==> config.mk <==
export PLATFORM = asap7
export DESIGN_NAME = frame_depack_p_flat
export DESIGN_NICKNAME = d
export VERILOG_FILES = /design/src/rtl/frame_depack_p_if.sv /design/src/rtl/frame_depack_p.sv /design/src/flat_wrapper.sv
export SDC_FILE = /design/constraint.sdc
export NUM_CORES = 2
export LEC_CHECK = 0
export ABC_AREA = 1
export BUFFER_PORTS_ARGS = -buffer_cell BUFx2_ASAP7_75t_R
export CAP_MARGIN = 15
export CORE_AREA = 2 2 40.7 40.9
export CORNER = BC
export CTS_CLUSTER_DIAMETER = 30
export DETAILED_ROUTE_END_ITERATION = 10
export DIE_AREA = 0 0 42.7 42.9
export PLACE_DENSITY_LB_ADDON = 0.3
export SLEW_MARGIN = 20
export SYNTH_ARGS = -nofsm -noshare
export SYNTH_HDL_FRONTEND = slang
export SYNTH_SLANG_ARGS = --single-unit
==> constraint.sdc <==
# times in ps, capacitances in fF
create_clock -name clk -period 430 [get_ports clk]
set_input_delay 43 -clock clk [delete_from_list [all_inputs] [get_ports clk]]
set_output_delay 43 -clock clk [all_outputs]
set_load 5 [all_outputs]
==> src/rtl/frame_depack_p_if.sv <==
// frame_depack_p_if: byte-stream input and flat-frame output of the command-frame depacketiser.
// master = stream producer / frame consumer side, slave = the depacketiser.
interface frame_depack_p_if #(
  parameter int FRAME_LEN = 46
);
  logic                   in_valid;
  logic [7:0]             in_data;
  logic                   in_ready;
  logic [8*FRAME_LEN-1:0] frame_data;
  logic                   frame_valid;
  logic                   frame_ack;
  logic                   crc_err;
  logic                   to_err;
  logic [15:0]            err_cnt;

  modport master (
    output in_valid, in_data, frame_ack,
    input  in_ready, frame_data, frame_valid, crc_err, to_err, err_cnt
  );

  modport slave (
    input  in_valid, in_data, frame_ack,
    output in_ready, frame_data, frame_valid, crc_err, to_err, err_cnt
  );
endinterface

==> src/rtl/frame_depack_p.sv <==
// frame_depack_p: hunts a byte stream for HDR0/HDR1-headed frames with a trailing
// 8-bit additive checksum, sliding one byte per mismatch, and holds each verified
// frame on a flat bus until frame_ack. Byte 0 sits in the MSBs of frame_data.
// Optional feature: define DEPACK_TIMEOUT_EN to discard a partial frame after
// TIMEOUT_CYC idle clocks (pulses to_err); otherwise to_err is tied low.
module frame_depack_p #(
  parameter int         FRAME_LEN   = 46,
  parameter logic [7:0] HDR0        = 8'hEB,
  parameter logic [7:0] HDR1        = 8'h90,
  parameter int         TIMEOUT_CYC = 65535
) (
  input logic             clk,
  input logic             rst,
  frame_depack_p_if.slave bus
);

  localparam int FW = $clog2(FRAME_LEN + 1);
  localparam int BW = 8 * FRAME_LEN;

  typedef enum logic [2:0] {S_FILL, S_SUM, S_JUDGE, S_SLIDE, S_HOLD} state_t;

  state_t          state_q, state_d;
  logic [BW-1:0]   buf_q, buf_d;
  logic [FW-1:0]   fill_q, fill_d;
  logic [FW-1:0]   idx_q, idx_d;
  logic [7:0]      acc_q, acc_d;
  logic [BW-1:0]   fdata_q, fdata_d;
  logic            fvalid_q, fvalid_d;
  logic            crc_q, crc_d;
  logic [15:0]     err_q, err_d;
  logic            in_ready_q, in_ready_d;
  logic            accept_s;
  logic [7:0]      sel_byte_s;
`ifdef DEPACK_TIMEOUT_EN
  localparam int TW = $clog2(TIMEOUT_CYC + 1);
  logic [TW-1:0]   tcnt_q, tcnt_d;
  logic            to_q, to_d;
`endif

  assign accept_s = bus.in_valid && in_ready_q;

  // Select buf[idx] for the checksum accumulator.
  always_comb begin
    sel_byte_s = 8'h00;
    for (int i = 0; i < FRAME_LEN; i++) begin
      if (idx_q == FW'(i)) begin
        sel_byte_s = buf_q[8*(FRAME_LEN-1-i) +: 8];
      end else begin
        sel_byte_s = sel_byte_s;
      end
    end
  end

  // Next-state and datapath decode for FILL/SUM/JUDGE/SLIDE/HOLD.
  always_comb begin
    state_d  = state_q;
    buf_d    = buf_q;
    fill_d   = fill_q;
    idx_d    = idx_q;
    acc_d    = acc_q;
    fdata_d  = fdata_q;
    fvalid_d = fvalid_q;
    crc_d    = 1'b0;
    err_d    = err_q;
`ifdef DEPACK_TIMEOUT_EN
    tcnt_d   = TW'(0);
    to_d     = 1'b0;
`endif
    case (state_q)
      S_FILL: begin
        if (accept_s) begin
          for (int i = 0; i < FRAME_LEN; i++) begin
            if (fill_q == FW'(i)) begin
              buf_d[8*(FRAME_LEN-1-i) +: 8] = bus.in_data;
            end else begin
              buf_d[8*(FRAME_LEN-1-i) +: 8] = buf_d[8*(FRAME_LEN-1-i) +: 8];
            end
          end
          fill_d = fill_q + FW'(1);
          if (fill_q == FW'(FRAME_LEN - 1)) begin
            state_d = S_SUM;
            idx_d   = FW'(0);
            acc_d   = 8'h00;
          end else begin
            state_d = S_FILL;
          end
        end else begin
          state_d = S_FILL;
        end
`ifdef DEPACK_TIMEOUT_EN
        // Idle clocks only count while a partial frame is buffered.
        if (fill_q == FW'(0) || accept_s) begin
          tcnt_d = TW'(0);
        end else if (tcnt_q == TW'(TIMEOUT_CYC - 1)) begin
          tcnt_d = TW'(0);
          fill_d = FW'(0);
          to_d   = 1'b1;
        end else begin
          tcnt_d = tcnt_q + TW'(1);
        end
`endif
      end
      S_SUM: begin
        acc_d = acc_q + sel_byte_s;
        idx_d = idx_q + FW'(1);
        if (idx_q == FW'(FRAME_LEN - 2)) begin
          state_d = S_JUDGE;
        end else begin
          state_d = S_SUM;
        end
      end
      S_JUDGE: begin
        if (buf_q[BW-1 -: 8] != HDR0 || buf_q[BW-9 -: 8] != HDR1) begin
          state_d = S_SLIDE;
        end else if (acc_q != buf_q[7:0]) begin
          crc_d   = 1'b1;
          err_d   = (err_q == 16'hFFFF) ? err_q : err_q + 16'd1;
          state_d = S_SLIDE;
        end else begin
          fdata_d  = buf_q;
          fvalid_d = 1'b1;
          fill_d   = FW'(0);
          state_d  = S_HOLD;
        end
      end
      S_SLIDE: begin
        // Drop byte 0; the next accepted byte completes the window again.
        buf_d   = buf_q << 8;
        fill_d  = FW'(FRAME_LEN - 1);
        state_d = S_FILL;
      end
      S_HOLD: begin
        if (bus.frame_ack) begin
          fvalid_d = 1'b0;
          state_d  = S_FILL;
        end else begin
          state_d  = S_HOLD;
        end
      end
      default: begin
        state_d = S_FILL;
      end
    endcase
    in_ready_d = (state_d == S_FILL);
  end

  // State register.
  always_ff @(posedge clk) begin
    if (!rst) begin
      state_q <= S_FILL;
    end else begin
      state_q <= state_d;
    end
  end

  // Datapath and output registers.
  always_ff @(posedge clk) begin
    if (!rst) begin
      buf_q      <= '0;
      fill_q     <= FW'(0);
      idx_q      <= FW'(0);
      acc_q      <= 8'h00;
      fdata_q    <= '0;
      fvalid_q   <= 1'b0;
      crc_q      <= 1'b0;
      err_q      <= 16'h0000;
      in_ready_q <= 1'b0;
`ifdef DEPACK_TIMEOUT_EN
      tcnt_q     <= TW'(0);
      to_q       <= 1'b0;
`endif
    end else begin
      buf_q      <= buf_d;
      fill_q     <= fill_d;
      idx_q      <= idx_d;
      acc_q      <= acc_d;
      fdata_q    <= fdata_d;
      fvalid_q   <= fvalid_d;
      crc_q      <= crc_d;
      err_q      <= err_d;
      in_ready_q <= in_ready_d;
`ifdef DEPACK_TIMEOUT_EN
      tcnt_q     <= tcnt_d;
      to_q       <= to_d;
`endif
    end
  end

  assign bus.in_ready    = in_ready_q;
  assign bus.frame_data  = fdata_q;
  assign bus.frame_valid = fvalid_q;
  assign bus.crc_err     = crc_q;
  assign bus.err_cnt     = err_q;
`ifdef DEPACK_TIMEOUT_EN
  assign bus.to_err      = to_q;
`else
  assign bus.to_err      = 1'b0;
`endif

endmodule

==> src/flat_wrapper.sv <==
// flat-port wrapper written by rule: the top's interface ports become plain ports
module frame_depack_p_flat 
#(
  parameter int         FRAME_LEN   = 46,
  parameter logic [7:0] HDR0        = 8'hEB,
  parameter logic [7:0] HDR1        = 8'h90,
  parameter int         TIMEOUT_CYC = 65535
)
  (clk, rst, bus_in_valid, bus_in_data, bus_frame_ack, bus_in_ready, bus_frame_data, bus_frame_valid, bus_crc_err, bus_to_err, bus_err_cnt);
  frame_depack_p_if #(.FRAME_LEN(FRAME_LEN)) bus_i ();
  input logic clk;
  input logic rst;
  input wire logic [$bits(bus_i.in_valid)-1:0] bus_in_valid;
  input wire logic [$bits(bus_i.in_data)-1:0] bus_in_data;
  input wire logic [$bits(bus_i.frame_ack)-1:0] bus_frame_ack;
  output wire logic [$bits(bus_i.in_ready)-1:0] bus_in_ready;
  output wire logic [$bits(bus_i.frame_data)-1:0] bus_frame_data;
  output wire logic [$bits(bus_i.frame_valid)-1:0] bus_frame_valid;
  output wire logic [$bits(bus_i.crc_err)-1:0] bus_crc_err;
  output wire logic [$bits(bus_i.to_err)-1:0] bus_to_err;
  output wire logic [$bits(bus_i.err_cnt)-1:0] bus_err_cnt;
  assign bus_i.in_valid = bus_in_valid;
  assign bus_i.in_data = bus_in_data;
  assign bus_i.frame_ack = bus_frame_ack;
  assign bus_in_ready = bus_i.in_ready;
  assign bus_frame_data = bus_i.frame_data;
  assign bus_frame_valid = bus_i.frame_valid;
  assign bus_crc_err = bus_i.crc_err;
  assign bus_to_err = bus_i.to_err;
  assign bus_err_cnt = bus_i.err_cnt;
  frame_depack_p #(.FRAME_LEN(FRAME_LEN), .HDR0(HDR0), .HDR1(HDR1), .TIMEOUT_CYC(TIMEOUT_CYC)) u_core (.clk(clk), .rst(rst), .bus(bus_i));
endmodule
==> summary.txt <==
Outcome
  • Status: finished, final reports clean

Timing
  • Worst rel slew slack: 31.84%
  • Setup violators final: 0
  • Min Tclk post-route: 406.9 ps
  • Setup ws final: 23.12 ps
  • Clock skew: 9.857 ps
  • Least-Margin Pin Slew: 218.1 ps
  • Final Hold Violating Endpoints: 0
  • Final slew viol count: 0
  • Unrepaired setup endpoints after global routing: no
  • Fin crit share: 94.62%
  • Max Freq: 2458 MHz
  • Setup TNS: 0 ps

Route
  • Total Wirelength: 17940 µm
  • DRC Markers: 0
  • Antenna Nets Post-Route: 0
  • Via density: 8.135
  • Routed vias: 42886
  • Avg WL per Cell: 3.403 µm
  • Initial drt markers: 806
  • DR pass1 iterations: 4

Placed design
  • Post-Place Cell Area: 604.5 µm²
  • DP Wirelength: 13790 µm
  • Placer Congestion: 0.6380
  • Pre-CTS WS: 24.79 ps
  • Count of input and output buffers: 398

Clock network
  • Post-CTS Resized: 0
  • Max Root-Sink Buffers: 3
  • CTS tree: built
  • H-tree levels: 2
  • Clock Latency Late Sink: 83 ps
  • TritonCTS sink count: 778
  • Clk slew on worst S/H paths: 14 ps
  • Clock Tree Root: BUFx8
  • Cts bufs inserted: 42

Floorplanning
  • Die W: 42.70 µm
  • Die Y: 42.90 µm
  • Die Area: 1832 µm²
  • Starting Density: 38.87%
  • I/O pins: 400
  • FP Rows: 143
  • CORE AREA: 1491 µm²

Setup path
  • CP cell instances: NAND2x2 > NOR2x2 > NAND2x2 > INVx2 > NAND2x1 > AND2x2 > NAND2x1 > NOR2x1 > NAND3x1 > AOI21x1 > AOI21x1 > FAx1 > MAJx2 > OAI21x1 > NAND2x1 > AND3x1 > AO21x1 > AND2x2
  • CP max FO: 7
  • Crit. End Element: flip-flop
  • R2r setup slk: 23 ps
  • Startpoint Class: flip-flop
  • Bufs and invs on worst path: 1
  • Critical Path AT: 479 ps
  • CP Class: reg -> reg
  • Crit path largest cell delay: 69 ps
  • CP most frequent cell: NAND2x1
  • Worst path top cell family by delay: simple AND/OR/NAND/NOR gates
  • Required @ worst endpoint: 502 ps
  • Slowest-stage cell, CP: DFFHQNx1

Power
  • Switching portion of total power: 22.72%
  • Cell leakage power: 0.4525 µW
  • Clock network fraction of design power: 43.8%
  • Pint: 3985 µW
  • P_sw: 1172 µW
  • Flop pwr share: 53.0%
  • PwrDens: 8252 nW/µm²
  • Gate power share: 3.2%
  • Total power draw: 5157 µW
  • Max VDD drop: 3.841 mV

Synth
  • Register area share after synthesis: 39.15%
  • Asr flop ratio synth: 0%
  • Warnings, synthesis: 1
  • #FFs+latches synth: 778
  • Mapped Area: 579.5 µm²
  • Avg Cell Area, Syn: 0.1245 µm²
  • Mapped Nets: 4667
  • Synth Instances: 4654
  • Ys flop type: DFFHQNx1
  • Synth unique cells: 49

Global route
  • Total GRT Usage: 11.23%
  • Congestion Overflow GR: 0
  • Vias in the first global route: 36576
  • Largest net degree at the start of global routing: 134
  • First-pass GRT wire length: 24880 µm

Cells and area
  • Antenna diodes: 0
  • Commonest non-fill, non-tap cell in the layout: OA21x2
  • Area Overhead vs Synth: 7.853%
  • Number of fillers in the final layout: 7476
  • Final net count: 4894
  • Ratio of cells with drive above 1 in the final layout: 45.40%
  • Layout Utilization: 41.92%
  • Most frequent cells in the layout: OA21x2 (1136), INVx1 (845), DFFHQNx1 (778)
  • Fin area: 625.0 µm²

Min path
  • Min-Delay Path Class: in -> reg

Run
  • Max-cap violations: 0
## worst min-delay path, stage by stage
cell	delay, ps
BUFx2	12
BUFx2	14
NAND2x1	6
OA211x2	24
## logic make-up after synthesis
| kind of cell | Yosys count | synth area share, % |
|---|---|---|
| and+or+nand+nor | 980 | 16.37 |
| other | 1 | 0.007548 |
| buffers and inverters | 1192 | 10.99 |
| xor gates and xnor gates | 10 | 0.2768 |
| adders and majority gates | 3 | 0.08052 |
| DFF | 778 | 39.15 |
| AOI/OAI and AO/OA | 1690 | 33.13 |
## stage by stage
step                      cells  hold slack [ps]
final                      5272            10.30
after detailed placement   5192            36.34
after floorplan            4654            35.13
after global placement     5192            36.15
after CTS                  5270           0.2936
after global routing       5272            5.599
## Yosys cell counts (5+ instances only)
cell	number	area [µm²]
AND2x2	400	34.99
AND3x1	49	4.287
AND4x1	15	1.531
AND5x1	9	1.050
AO21x1	48	4.199
AO22x1	8	1.050
AO32x1	13	1.516
AOI211x1	5	0.8748
AOI21x1	32	3.732
AOI221x1	9	1.837
AOI22x1	22	3.208
BUFx2	268	19.54
BUFx4	19	1.939
BUFx5	12	1.400
DFFHQNx1	778	226.9
INVx1	855	37.40
INVx2	16	0.9331
INVx3	9	0.6561
NAND2x1	150	13.12
NAND2x2	30	4.374
NAND3x1	53	8.500
NOR2x1	201	17.58
NOR2x2	21	3.062
NOR3x1	13	2.085
OA211x2	14	1.633
OA21x2	1136	115.9
OAI21x1	27	3.149
OAI22x1	372	54.24
OR4x1	24	2.449
XNOR2x2	6	0.9623
## per-layer routing
layer	routed length (µm)	GRT usage [%]	share of wire (%)	vias up
M7	0	0	0	-
M6	0	0	0	0
M5	613	2.438	3.4	2
M4	1768	3.515	9.9	404
M3	8630	22.65	48	2620
M2	6927	26.04	39	24213
M1	-	-	-	15647
## cell type report
cell class,instances,area [µm²],area share (%)
Tap cell,358,10.44,1.670
Timing Repair Buffer,493,39.21,6.273
Clock inverter,12,1.823,0.2916
Tie cell,1,0.04374,0.006999
Multi-Input combinational cell,2683,289.0,46.24
Sequential cell,778,226.9,36.30
Inverter,882,39.40,6.304
Clock buffer,65,18.20,2.912
## worst paths after layout
| path | depth (start not counted) | to | start |
|---|---|---|---|
| min reg2reg | 1 | u_core.bus.err_cnt[13] | u_core.bus.err_cnt[13] |
| max | 18 | u_core.acc_q[4] | u_core.idx_q[0] |
| max reg2reg | 18 | u_core.acc_q[4] | u_core.idx_q[0] |
| min | 4 | u_core.bus.frame_valid | bus_frame_ack |
## power by group through the flow
| stage | clock network (µW) | logic, µW | registers (µW) |
|---|---|---|---|
| after CTS | 2270 | 163 | 2740 |
| after detailed placement | 0 | 163 | 2830 |
| final | 2260 | 166 | 2730 |
| after global placement | 0 | 163 | 2830 |
| after global routing | 2340 | 171 | 2730 |
| after floorplan | 0 | 137 | 2830 |
## what timing repair did
item / 4_1_cts / 5_1_grt
setup buffers: 0 / 0
endpoints found under the setup margin: 0 / 0
hold buffers: 1 / 1
hold endpoints to repair: 3 / 7
## sequential cells by signal, summed over array words and instances, names as in the netlist, 3 cells and up
| register | count |
|---|---|
| u_core.fill_q | 6 |
| u_core.idx_q | 6 |
| u_core.buf_q | 368 |
| u_core.state_q | 3 |
| u_core.bus.err_cnt | 16 |
| u_core.bus.frame_data | 368 |
| u_core.acc_q | 8 |
Power figures use the tool's default switching activity.
